===== src/rtl/glm_dot_seq_pkg.sv =====
// Shared types and instruction-register field map for the glm_dot minibatch sequencer.
package glm_dot_seq_pkg;

    typedef enum logic [1:0] {
        IDLE  = 2'd0,
        ISSUE = 2'd1,
        WAIT  = 2'd2,
        DONE  = 2'd3
    } t_seqstate;

    localparam int CTRL_REG     = 3;
    localparam int OFFS_REG     = 4;
    localparam int COUNT_REG    = 5;
    localparam int STRIDE_REG   = 6;
    localparam int FORWARD_BIT  = 16;
    localparam int SUBTRACT_BIT = 17;

    // Builds an engine control word from its fields.
    function automatic logic [31:0] ctrl_word(input logic [15:0] lines,
                                              input logic        forward,
                                              input logic        subtract);
        logic [31:0] w;
        w               = '0;
        w[15:0]         = lines;
        w[FORWARD_BIT]  = forward;
        w[SUBTRACT_BIT] = subtract;
        return w;
    endfunction

endpackage


===== src/rtl/glm_credit_counter.sv =====
// Saturating credit counter tracking free entries in the downstream dot-result FIFO.
module glm_credit_counter
    import glm_dot_seq_pkg::*;
#(
    parameter int DEPTH = 512
) (
    input  logic clk,
    input  logic reset,
    input  logic take,
    input  logic give,
    output logic has_credit
);

    localparam int W = $clog2(DEPTH + 1);

    logic [W-1:0] credits;
    logic         give_eff;

    // A pop reported while the FIFO is already empty is spurious and dropped.
    assign give_eff   = give && (credits != W'(DEPTH));
    assign has_credit = (credits != '0);

    always_ff @(posedge clk) begin
        if (reset) begin
            credits <= W'(DEPTH);
        end else if (take && !give_eff) begin
            credits <= credits - W'(1);
        end else if (give_eff && !take) begin
            credits <= credits + W'(1);
        end
    end

endmodule


===== src/rtl/glm_dot_sequencer.sv =====
// Runs the glm_dot engine once per minibatch sample, gated by result-FIFO credits.
// Optional GLM_DOT_SEQ_PERF_EN adds stall_cycles/active_cycles performance counters.
//
// state | meaning
// IDLE  | waiting for op_start
// ISSUE | holding for a FIFO credit, then launching one dot operation
// WAIT  | waiting for the engine's dot_done
// DONE  | emitting the op_done pulse
module glm_dot_sequencer
    import glm_dot_seq_pkg::*;
#(
    parameter int NUM_REGS       = 16,
    parameter int DOT_FIFO_DEPTH = 512
) (
    input  logic                     clk,
    input  logic                     reset,
    input  logic                     op_start,
    output logic                     op_done,
    input  logic [NUM_REGS-1:0][31:0] regs,
    output logic                     dot_start,
    output logic [31:0]              dot_cfg_ctrl,
    output logic [31:0]              dot_cfg_offs,
    input  logic                     dot_done,
    input  logic                     result_consumed,
    output logic                     busy,
`ifdef GLM_DOT_SEQ_PERF_EN
    output logic [31:0]              stall_cycles,
    output logic [31:0]              active_cycles,
`endif
    output logic [15:0]              samples_done
);

    t_seqstate   state;
    logic [31:0] ctrl;
    logic [15:0] model_off;
    logic [15:0] label_off;
    logic [15:0] num_samples;
    logic [15:0] model_stride;
    logic [15:0] label_stride;
    logic        has_credit;
    logic        issue;
    logic        accept;
    logic        unused_regs;

    assign unused_regs = ^regs;
    assign accept      = (state == IDLE) && op_start;
    assign issue       = (state == ISSUE) && has_credit;

    glm_credit_counter #(
        .DEPTH(DOT_FIFO_DEPTH)
    ) u_credit (
        .clk       (clk),
        .reset     (reset),
        .take      (issue),
        .give      (result_consumed),
        .has_credit(has_credit)
    );

    always_ff @(posedge clk) begin
        if (reset) begin
            state        <= IDLE;
            op_done      <= 1'b0;
            dot_start    <= 1'b0;
            busy         <= 1'b0;
            samples_done <= '0;
            dot_cfg_ctrl <= '0;
            dot_cfg_offs <= '0;
            ctrl         <= '0;
            model_off    <= '0;
            label_off    <= '0;
            num_samples  <= '0;
            model_stride <= '0;
            label_stride <= '0;
        end else begin
            op_done   <= 1'b0;
            dot_start <= 1'b0;
            case (state)
                IDLE: begin
                    // busy lingers through the op_done cycle so it covers the whole op.
                    busy <= 1'b0;
                    if (op_start) begin
                        busy         <= 1'b1;
                        ctrl         <= regs[CTRL_REG];
                        model_off    <= regs[OFFS_REG][15:0];
                        label_off    <= regs[OFFS_REG][31:16];
                        num_samples  <= regs[COUNT_REG][15:0];
                        label_stride <= regs[STRIDE_REG][15:0];
                        model_stride <= regs[STRIDE_REG][31:16];
                        samples_done <= '0;
                        state        <= (regs[COUNT_REG][15:0] == 16'd0) ? DONE : ISSUE;
                    end
                end
                ISSUE: begin
                    if (has_credit) begin
                        dot_start    <= 1'b1;
                        dot_cfg_ctrl <= ctrl;
                        dot_cfg_offs <= {label_off, model_off};
                        state        <= WAIT;
                    end
                end
                WAIT: begin
                    if (dot_done) begin
                        samples_done <= samples_done + 16'd1;
                        model_off    <= model_off + model_stride;
                        label_off    <= label_off + label_stride;
                        state        <= (samples_done + 16'd1 == num_samples) ? DONE : ISSUE;
                    end
                end
                DONE: begin
                    op_done <= 1'b1;
                    state   <= IDLE;
                end
                default: state <= IDLE;
            endcase
        end
    end

`ifdef GLM_DOT_SEQ_PERF_EN
    always_ff @(posedge clk) begin
        if (reset) begin
            stall_cycles  <= '0;
            active_cycles <= '0;
        end else if (accept) begin
            stall_cycles  <= '0;
            active_cycles <= '0;
        end else begin
            if (busy) begin
                active_cycles <= active_cycles + 32'd1;
            end
            if ((state == ISSUE) && !has_credit) begin
                stall_cycles <= stall_cycles + 32'd1;
            end
        end
    end
`endif

endmodule


===== config.mk =====
export PLATFORM = ihp-sg13g2
export DESIGN_NAME = glm_dot_sequencer
export DESIGN_NICKNAME = d
export VERILOG_FILES = /design/src/rtl/glm_dot_seq_pkg.sv /design/src/rtl/glm_credit_counter.sv /design/src/rtl/glm_dot_sequencer.sv
export SDC_FILE = /design/constraint.sdc
export NUM_CORES = 1
export LEC_CHECK = 0
export BUFFER_PORTS_ARGS = -buffer_cell sg13g2_buf_2
export CORE_ASPECT_RATIO = 0.9
export CORE_MARGIN = 20
export CORE_UTILIZATION = 35
export DETAILED_ROUTE_END_ITERATION = 16
export SLEW_MARGIN = 10
export SYNTH_ARGS = -nofsm -noshare
export SYNTH_HDL_FRONTEND = slang
export SYNTH_HIERARCHICAL = 1
export SYNTH_SLANG_ARGS = --single-unit

===== constraint.sdc =====
create_clock -name clk -period 2.3 [get_ports clk]
set_input_delay 0.23 -clock clk [delete_from_list [all_inputs] [get_ports clk]]
set_output_delay 0.23 -clock clk [all_outputs]
set_load 0.005 [all_outputs]

==> results.txt, run 1 <==
Summing all multi-input logic gate instances after layout gives 9650 µm². The arrival time reported for the critical path endpoint is 2.14 ns, and the multiplexer share of the synthesized area is 0.515%. The worst setup path is launched from a flop. The flow ran to the end, and the final reports show no timing, DRC or antenna violations.

The total length of routed wires was 48100 µm. The area share of and/or/nand/nor cells after synthesis works out to 23.9%. By area, the combinational part of the netlist is dominated by simple AND/OR/NAND/NOR gates. Synthesis handed over a netlist of 1432 instances. The number of buffers inserted by port buffering was 199; the cell internal power dissipation was 7.57 mW.

Entering global routing, the biggest net connects 9 pins. The sequential cells in the finished layout cover a total of 10100 µm². Measured along the x axis, the die boundary spans 299 µm.

The tools report the maximum VDD drop as 0.00684 V. The region available for standard cell placement spans 58700 µm². The logs give 21100 µm² for the mapped cell area and 0 for the antenna violation net count after detailed routing.

The synthesized netlist devotes 17.4% of its cell area to compound gates. The number of global-route vias before repair was 10667; the count of state elements after synthesis was 207. The clock reaches the later pin of the worst-skew pair after 0.31 ns. The run gives 84.3% as the max-slew headroom at the worst pin. In this run the power density over the cells is 374 nW/µm². The min-delay analysis places its worst path in the category input pin to flop. The static leakage power came out at 2180 nW. The half-perimeter wire length after placement is 38600 µm, and the TritonCTS buffer count is 31. Across all layers, the routed design uses 10490 vias. Max-slew violation count: 0.

The iteration count of the initial detailed-routing pass is 4, and the area share of xor/xnor cells in the synthesized design is 3.85%. In the layout the commonest cells are 347 x nand2_1, 207 x dfrbpq_1, 207 x tiehi. For the maximum buffer depth of the clock tree, the log shows 3. The proportion of synthesized chip area in sequential cells is 48.0%. The tree built by TritonCTS fans out to 207 sinks.

The run gives 73100 µm as the global-route wire length before repair. The hold violation count in the final report is 0, and the proportion of netlist area held by the largest area contributor is 48.0%. STA classifies the critical path endpoint as a flop. After clock tree synthesis, the clock-pin slew on the worst setup and hold paths is 0.03 ns. Initial antenna violation count: 0.

At the pin with the least slew margin, the transition time is 0.395 ns. The worst register-to-register path begins at samples_done[3]. Data on the critical path is required at its endpoint by 2.46 ns. Along the worst path, the maximum fanout reaches 7. Compared with the post-synthesis result, the final layout area differs by 20.8%. For this floorplan the total number of well-tap instances is 0.

After clock tree synthesis, the flow added hold-fix buffers numbering 0. The initial utilization of the core area, before any placement, comes to 36.0%. The repair_antennas step left the layout with diodes totalling 0. In this run the mean area of a mapped cell was 14.8 µm². In this run switching power makes up 20.7% of total power. Summed over all failing endpoints, the final setup total negative slack is 0 ns. For this run, design rule violations remaining after detail routing come to 0. The number of DRC violations after detailed-routing iteration 0 was 440. During synthesis, Yosys emitted a total of 4 warnings. The largest total area in the synthesized netlist belongs to dfrbpq_1. In this run the power spent charging and discharging nets is 1.97 mW. The critical path launch point is samples_done[3].

The number of fill cells in the layout is 3641. TritonCTS built the clock tree. The initialized floorplan defines 60 standard-cell rows.

The library cell used most frequently in the layout, excluding fill and tap cells, is nand2_1. In the post-synthesis netlist, the biggest area contributors are dfrbpq_1 48%, nand2_1 12%, a21oi_1 8.4%. The critical path is of the flop to flop type. Combinational logic is responsible for 12.1% of the overall power. For this design the top-level I/O count stands at 600. Of the total power, registers draw 56.4%.

The run gives 0 as the total of endpoints with negative setup slack in the final report. For the die area, the log shows 81600 µm². The per-cell via count in the routed design works out to 5.66.

The logs give 0 for the number of gates given a new drive strength after cts and 0 for the number of max-fanout violations in the final report. For this run the aggregate overflow at the end of global routing stands at 0. After the last flow step, the layout net total stands at 2369.

The final weighted congestion in routability-driven placement is 0.531, and the share of the cycle needed by the critical path after routing is 85.9%. The H-tree generated during clock tree synthesis spans 2 levels. For the number of setup buffers added after CTS, the log shows 0. For this run, the total global-route usage over all layers was measured as 7.55%. The worst hold path begins at regs[193]. Max-cap violations in this run came to 0. The run gives 39 as the count of cell types in the netlist. Dividing the detail-routed wire length by the instance count gives 25.9 µm. The final period demand of the worst path came out at 1.97 ns. The post-route netlist has 13.7% of its cells at a drive strength greater than 1. Based on the critical path, the design can be clocked at up to 506 MHz.

The die span in y was 273 µm. The run gives 31.5% as the part of the total power dissipated in the clock network. Setup repair after global routing left no endpoint under its margin. The tree is rooted in a buf_8. The completed layout was analyzed and its total power is 9.55 mW. The tools report the setup skew after layout as 0.0133 ns.
[cells in the mapped netlist]
library cell and n:
a21o_1 17, a21o_2 1, a21oi_1 196, a21oi_2 2, a221oi_1 23, a22oi_1 45
and2_1 25, and2_2 3, and3_1 6, and3_2 1, and4_1 2, and4_2 1
buf_1 118, buf_2 7, buf_4 4, buf_8 8, dfrbpq_1 207, inv_1 29
mux2_1 6, nand2_1 347, nand2b_1 13, nand3_1 15, nand3b_1 7, nand4_1 14
nor2_1 103, nor2_2 3, nor2b_1 11, nor3_1 29, nor3_2 5, nor4_1 13
nor4_2 1, o21ai_1 89, or2_1 11, or3_1 7, or3_2 4, or4_1 1
tiehi 2, xnor2_1 37, xor2_1 19
[per-stage QoR]
step | cell area (µm²) | hold WS, ns | std cells | worst slack [ns] | util, %
floorplan | 22600 | 0.273 | 1637 | 0.394 | -
global placement | 24100 | 0.279 | 1819 | 0.356 | 41.1
detailed placement | 24100 | 0.283 | 1819 | 0.339 | 41.1
CTS | 25500 | 0.0665 | 1853 | 0.321 | 43.5
global route | 25500 | 0.0593 | 1853 | 0.148 | 43.5
finish | 25500 | 0.0970 | 1853 | 0.325 | 43.5
[layer usage]
metal	GRT usage (%)	wire, µm	vias up
Metal1	-	-	5626
Metal2	18.3	25000	4686
Metal4	0.0640	946	8
Metal3	12.4	22100	170
Metal5	0	39	-
[layout make-up]
type / instances / share of cell area (%)
clock inverter: 1 / 0.0213
tie: 207 / 5.89
multi-input combinational: 1057 / 37.8
clock buffer: 33 / 5.44
inverter: 29 / 0.619
timing repair buffer: 319 / 10.5
sequential: 207 / 39.7
[flip-flops by register name, summed over array words and instances, names as in the netlist, 2 cells and up]
signal,count
ctrl,32
dot_cfg_ctrl,32
dot_cfg_offs,32
label_off,16
label_stride,16
model_off,16
model_stride,16
num_samples,16
samples_done,16
u_credit/credits,10
state,2
[path summary, 6_finish.rpt]
kind | endpoint | slack [ns] | cells past startpoint
setup / recovery | state[1] | 0.33 | 10
hold / removal | label_stride[1] | 0.1 | 3
setup reg to reg | state[1] | 0.33 | 10
hold reg to reg | dot_cfg_ctrl[13] | 0.29 | 2
[logic make-up after synthesis]
family / after synthesis
buffers and inverters: 166
other: 2
AO/OA/AOI/OAI: 373
XOR/XNOR: 56
AND/OR/NAND/NOR: 622
flip-flops: 207
multiplexers: 6
[worst max-delay path, cell delays in order (launching register included)]
cell	delay, ns
dfrbpq_1	0.25
and4_1	0.29
and3_2	0.23
nand2_1	0.11
nor3_2	0.20
and2_1	0.18
nand2_1	0.11
xnor2_1	0.09
nand2_1	0.06
or4_1	0.18
a221oi_1	0.14
[power by group through the flow]
stage               Combinational, mW  Clock (mW)  Sequential (mW)
floorplan                       0.864           0             5.33
CTS                              1.16        3.06             5.38
global placement                 1.13           0             5.41
detailed placement               1.15           0             5.43
global route                     1.30        3.18             5.41
finish                           1.16        3.00             5.39
Note: power is estimated with default switching activity, not from simulation.
==> run 2, diff against run 1 <==
==> constraint.sdc (replaced) <==
create_clock -name clk -period 2.02 [get_ports clk]
set_input_delay 0.202 -clock clk [delete_from_list [all_inputs] [get_ports clk]]
set_output_delay 0.202 -clock clk [all_outputs]
set_load 0.005 [all_outputs]
==> run 2 against run 1 <==
- worst hold slack worse by 0.041 ns
- sequential share of layout area is 0.31 points lower
- via count is 1.1% higher
- combinational power is 16% higher
- non-clock buffer count is 24 higher
- clock power is 15% higher
- worst setup slack worse by 0.21 ns
- core utilization is 0.34 points higher
- first-iteration DRC count is 13% higher
- final area is 0.78% higher
- die area stayed put
==> results.txt, run 2 (synthesis results as in run 1) <==
The run finished with clean final reports. Setup violations remaining at the end of the flow were counted as 0. The first global-routing pass estimated 73900 µm of wire. The top cell family by delay on the critical path is compound AO/OA/AOI/OAI gates. The filler cells instantiated in the layout total 3662. The total vias in the final route is 10604.

The type of the most critical hold path was input pin to flop. In this run the count of I/O pins placed on the die edge is 600. Once detailed placement completed, the half-perimeter wirelength came to 39000 µm.

In the final layout, the registers with the most flip-flops are ctrl x32, dot_cfg_ctrl x32, dot_cfg_offs x32. The logs give 0 for the total number of tap cells and 25300 µm for the wire length the detailed router placed on Metal2. By instance count, the cell type seen most on the critical path is a221oi_1. Share of the cycle needed by the critical path after routing: 94.1%. After clock tree synthesis, the clock-pin slew on the worst setup and hold paths is 0.03 ns. During placement, the flow inserted port buffers numbering 199. The largest stage delay on the critical path was 0.26 ns. The worst-case hold slack was 0.0560 ns.

The slowest cell on the critical path is dfrbpq_1. The clock net in this run drives a total of 207 sinks. Max-cap violations in this run came to 0.

For the worst-skew pair, the clock arrives at the later sink with an insertion delay of 0.31 ns. For the arrival time reported for the critical path endpoint, the log shows 2.09 ns. The tools report the maximum achievable frequency as 526 MHz. The critical setup path kind was flop to flop. The tools report the worst endpoint required time as 2.21 ns. The library cells used most frequently in the layout, excluding fill and tap cells, are 346 x nand2_1, 211 x buf_2, 207 x dfrbpq_1, 207 x tiehi, 196 x a21oi_1.

The critical path goes through a22oi_1, nor2_2, a221oi_1, a21o_2, a221oi_1, buf_1, a21oi_2, nor2_1, xor2_1, nor3_1, or3_1. The tools report the reg-to-reg critical path startpoint as label_off[1]. For the final routed database, the setup TNS stands at 0 ns. The die covers 81600 µm². Clock tree synthesis inserted a total of 31 buffers. The die span in y was 273 µm; the number of diodes was 0.

Final routed wire length divided by cell count: 25.9 µm. The net count of the finished layout is 2393. After detailed routing, the Metal4 layer carries 1060 µm of wire. The total area inside the core boundary comes to 58700 µm². The post-route netlist has 14.2% of its cells at a drive strength greater than 1. For this run, design rule violations remaining after detail routing come to 0. The number of max-fanout violations in the final report was 0. From left edge to right edge, the die measures 299 µm.

Library cell used as clock root buffer: buf_8. STA classifies the critical path startpoint as a flop. The max-slew headroom at the worst pin is 85.7%, and the antenna violation net count after detailed routing is 0.

TritonCTS built the clock tree. The beginning of the worst hold path is regs[222]. The number of global-route vias before repair is 10808. For this configuration, the core starts out at a cell density of 36.0%. From synthesis to final layout, the design area changed by 21.7%. The total length of routed wires was 48600 µm. For the number of DRC violations after detailed-routing iteration 0, the log shows 496. The initial antenna violation count is 0, and the final global-route overflow total is 0. The most critical setup path has its startpoint at label_off[1]. Setup repair after global routing left no endpoint under its margin. The overall global routing resource usage came out at 7.63%. Final period demand of the worst path: 1.90 ns. Counting along the longest clock path gives a buffer depth of 3. The library cell used most frequently in the layout, excluding fill and tap cells, is nand2_1. The logs give 0 for the max-slew violation count and 0 for the number of buffers added to fix hold violations after cts. The count of buffer and inverter cells on the critical path works out to 1. The maximum fanout along the worst path was 6; the iteration count of the initial detailed-routing pass was 4. Summed over all cells, the static leakage comes to 2160 nW.

In this run the power density over the cells is 424 nW/µm². The sort of element at the end of the critical path was a flop. VDD sags by at most 0.00912 V. The H-tree generated during clock tree synthesis spans 2 levels.

For the pin with the worst max-slew slack, the measured transition is 0.359 ns. The hold violation count in the final report was 0. After floorplanning, the core was divided into 60 placement rows. Entering global routing, the biggest net connects 9 pins. The final weighted congestion in routability-driven placement was 0.532; the per-cell via count in the routed design was 5.65. The setup skew after layout came out at 0.0130 ns. The detailed-routed wire length on Metal3 is 22200 µm.
==> run 2: cell count changes in the layout (fill, tap and decap cells not counted), sizes merged <==
cell,delta
buf,+24
==> run 2: stage by stage <==
step | cells | power (mW) | util [%] | area, µm² | setup WS [ns]
6_report | 1877 | 10.9 | 43.8 | 25700 | 0.118
4_1_cts | 1874 | 11.0 | 43.8 | 25700 | 0.119
3_5_place_dp | 1840 | 7.51 | 41.4 | 24300 | 0.115
2_1_floorplan | 1637 | 7.05 | - | 22600 | 0.114
5_1_grt | 1877 | 11.3 | 43.8 | 25700 | 0.0198
3_3_place_gp | 1840 | 7.47 | 41.4 | 24300 | 0.162
==> run 2: cell type report <==
| type | instances | area (µm²) | area share (%) |
|---|---|---|---|
| Clock inverter | 1 | 5.44 | 0.0212 |
| Clock buffer | 33 | 1390 | 5.40 |
| Tie cell | 207 | 1500 | 5.84 |
| Multi-Input combinational cell | 1057 | 9650 | 37.5 |
| Inverter | 29 | 158 | 0.614 |
| Timing Repair Buffer | 343 | 2870 | 11.2 |
| Sequential cell | 207 | 10100 | 39.4 |
==> run 2: final timing paths <==
check / to / slack, ns / cells past startpoint
max reg2reg: label_off[14] / 0.12 / 11
min: model_stride[14] / 0.06 / 3
min reg2reg: dot_cfg_ctrl[2] / 0.29 / 2
max: label_off[14] / 0.12 / 11
==> run 2: report_power, final <==
group	internal [mW]	switching, mW	total (mW)
registers	5.92	0.200	6.12
logic	0.529	0.819	1.35
clock network	2.18	1.25	3.44
total	8.64	2.27	10.9
==> run 2: layer usage <==
layer / track usage (%) / vias to the layer above / share of wire, %
Metal1: - / 5672 / -
Metal2: 18.6 / 4721 / 52
Metal3: 12.6 / 211 / 46
Metal4: 0.00534 / 0 / 2.2
Metal5: 0 / - / 0
==> run 2: worst min-delay path, cell delays in order <==
cell and delay [ns]:
buf_2 0.06, nand2_1 0.03, a21oi_1 0.05
==> run 2: what timing repair did <==
action / in CTS / in global routing
setup endpoints to repair: 0 / 6
gates resized for setup: 0 / 2
setup buffers: 0 / 3
==> run 3, diff against run 2 <==
--- a/config.mk
+++ b/config.mk
@@ -5,11 +5,11 @@
 export SDC_FILE = /design/constraint.sdc
 export NUM_CORES = 1
 export LEC_CHECK = 0
-export BUFFER_PORTS_ARGS = -buffer_cell sg13g2_buf_2
 export CORE_ASPECT_RATIO = 0.9
 export CORE_MARGIN = 20
-export CORE_UTILIZATION = 35
+export CORE_UTILIZATION = 40
 export DETAILED_ROUTE_END_ITERATION = 16
+export DONT_BUFFER_PORTS = 1
 export SLEW_MARGIN = 10
 export SYNTH_ARGS = -nofsm -noshare
 export SYNTH_HDL_FRONTEND = slang
==> run 3 against run 2 <==
- highest routed layer unchanged
- via count down 4.8%
- the flow now finishes with violations (hold timing)
- clock skew about the same
- largest power group unchanged
- worst hold slack worse by 0.077 ns
- flip-flop and latch count unchanged
- largest cell class unchanged
==> results.txt, run 3 (synthesis results as in run 1) <==
The maximum achievable frequency was 534 MHz. For the number of DRC violations after detailed-routing iteration 0, the log shows 572. The run finished, with violations left.

The root buffer cell chosen for the clock tree is buf_8. During I/O placement, the number of pins put on the boundary was 600. Leaving out fill and tap cells, the most frequent cell in the layout is nand2_1. The run gives 48 as the hold violation count in the final report. The largest registers in the layout are ctrl x32, dot_cfg_ctrl x32, dot_cfg_offs x32.

The number of clock buffers added by TritonCTS is 31. At the later pin of the worst-skew pair, clock insertion delay measures 0.31 ns. Setup repair after global routing could not meet its margin everywhere.

Summing all placed instances gives a cell area of 22200 µm². The number of remaining DRC errors is 0, and the sequential standard cell area is 10100 µm². Leaving out fill and tap cells, the most frequent cells in the layout are 347 x nand2_1, 207 x dfrbpq_1, 207 x tiehi. With fillers left out, the area of the finished cells amounts to 24800 µm².

The post-route netlist has 3.98% of its cells at a drive strength greater than 1. In this run the horizontal extent of the chip is 282 µm. The max-slew violation count was 0; the actual transition at the worst max-transition pin was 0.355 ns.

In this run the tightest slew margin relative to its limit is 85.9%. The cell internal power dissipation is 8.62 mW. Relative to the synthesized area, the layout overhead comes to 17.2%.

Detailed placement finished with a half-perimeter wire length of 35100 µm. TritonCTS built the clock tree. The type of the most critical hold path is input pin to flop. The region available for standard cell placement spans 51200 µm².

The setup skew after layout was 0.0131 ns. In this run, flip-flops and latches consume 56.9% of the power. In this run the number of H-tree levels came out at 2. In this run the core area contains 56 standard-cell rows.

The static leakage power was 1770 nW. The critical path is of the flop to flop type. The total number of clock tree sinks is 207, and the power density over the cells is 436 nW/µm². The final global-route overflow total is 0.

The antenna violation net count after detailed routing came out at 0. In this run the tool buffered the top-level ports with 0 buffer cells. The max-capacitance violation count was 0; the total net switching power was 2.16 mW. The number of global-route vias before repair was 9987; the utilization after layout was 48.3%. Initial antenna violation count: 0. After the last flow step, the layout net total stands at 2225. The per-cell via count in the routed design is 5.91. For this run, the detailed router's first-pass iteration total came to 7. The repair_antennas step left the layout with diodes totalling 0.

The final critical path takes up 92.7% of the cycle. The worst setup path is captured at a flop. The routed design has 46400 µm of wire.

The run gives 41.3% as the effective utilization at floorplan. The arrival time reported for the critical path endpoint is 2.06 ns, and the final period demand of the worst path is 1.87 ns. The register clock-pin slew on the reported worst setup and hold paths was 0.03 ns; the worst endpoint required time was 2.21 ns. In this run, the combinational gates consume 11.6% of the power. Global-route wire length before repair: 70100 µm.

For this floorplan the total number of well-tap instances is 0. The multi-input combinational cells in the finished layout cover a total of 9660 µm². Counting along the longest clock path gives a buffer depth of 3. Global routing used 8.17% of the available tracks across all layers. The worst-case hold slack is -0.0213 ns. Of the total power, the clock network draws 31.5%. The maximum fanout along the worst path is 6, and the number of fill cells in the layout is 3033. The congestion estimate from routability-driven global placement came to 0.528. Dividing the detail-routed wire length by the instance count gives 27.1 µm. The run gives 0.00788 V as the maximum VDD drop. The startpoint type of the worst setup path was a flop. For the final routed database, the setup TNS stands at 0 ns.

The die is 258 µm tall. Summing over every cut layer, the via total after detailed routing is 10094. The run gives 207 as the maximum number of pins on one net before global-route repair. Net switching is 20.1% of the power. The tools report the number of max-fanout violations in the final report as 0.

The floorplan step defined a die boundary enclosing 72800 µm². The final reports fail on hold timing. The total of endpoints with negative setup slack in the final report was 0.
[run 3: changes by cell type in the layout (fill, tap and decap cells not counted), sizes merged]
cell	previous run	this run
buf	376	144
dlygate4sd3	0	64
[run 3: final cells by class]
cell class	count	area share (%)
clock buffer	33	5.61
sequential	207	41.0
multi-input combinational	1057	39.0
clock inverter	1	0.0220
tie	207	6.07
inverter	29	0.638
timing repair buffer	175	7.68
[run 3: power by group through the flow]
| stage | logic [mW] | registers (mW) | clock network [mW] |
|---|---|---|---|
| global route | 1.42 | 6.16 | 3.60 |
| finish | 1.25 | 6.13 | 3.40 |
| global placement | 1.14 | 6.17 | 0 |
| detailed placement | 1.16 | 6.18 | 0 |
| CTS | 1.24 | 6.13 | 3.46 |
| floorplan | 0.984 | 6.07 | 0 |
[run 3: per-layer routing]
layer	vias to the layer above	wire, µm	GRT usage [%]
Metal1	5336	-	-
Metal2	4555	24400	20.1
Metal3	203	21100	13.3
Metal4	0	951	0.0180
Metal5	-	0	0
[run 3: worst max-delay path, cell delays in order (launching register included)]
cell	delay, ns
dfrbpq_1	0.25
a22oi_1	0.19
nor2_2	0.10
a221oi_1	0.14
a21o_2	0.18
a221oi_1	0.14
buf_2	0.13
buf_1	0.08
a21oi_2	0.04
nor2_1	0.13
xor2_1	0.16
nor3_1	0.07
or3_1	0.15
[run 3: worst paths after layout]
path	start	endpoint	slack, ns	depth (start not counted)
max	label_off[1]	label_off[14]	0.15	12
min	reset	u_credit/credits[6]	-0.02	1
max reg2reg	label_off[1]	label_off[14]	0.15	12
min reg2reg	ctrl[8]	dot_cfg_ctrl[8]	0.29	2
[run 3: through the flow]
| stage | power [mW] | setup WS, ns | std cells |
|---|---|---|---|
| finish | 10.8 | 0.147 | 1709 |
| global route | 11.2 | -0.00814 | 1709 |
| global placement | 7.31 | 0.144 | 1602 |
| CTS | 10.8 | 0.104 | 1694 |
| floorplan | 7.05 | 0.114 | 1637 |
| detailed placement | 7.34 | 0.117 | 1602 |
[run 3: what timing repair did]
item                                    CTS  global route
hold buffers                             58             6
resized for setup                         0             2
endpoints found under the setup margin    0             5
hold endpoints to repair                 58             6
setup buffers                             0             9
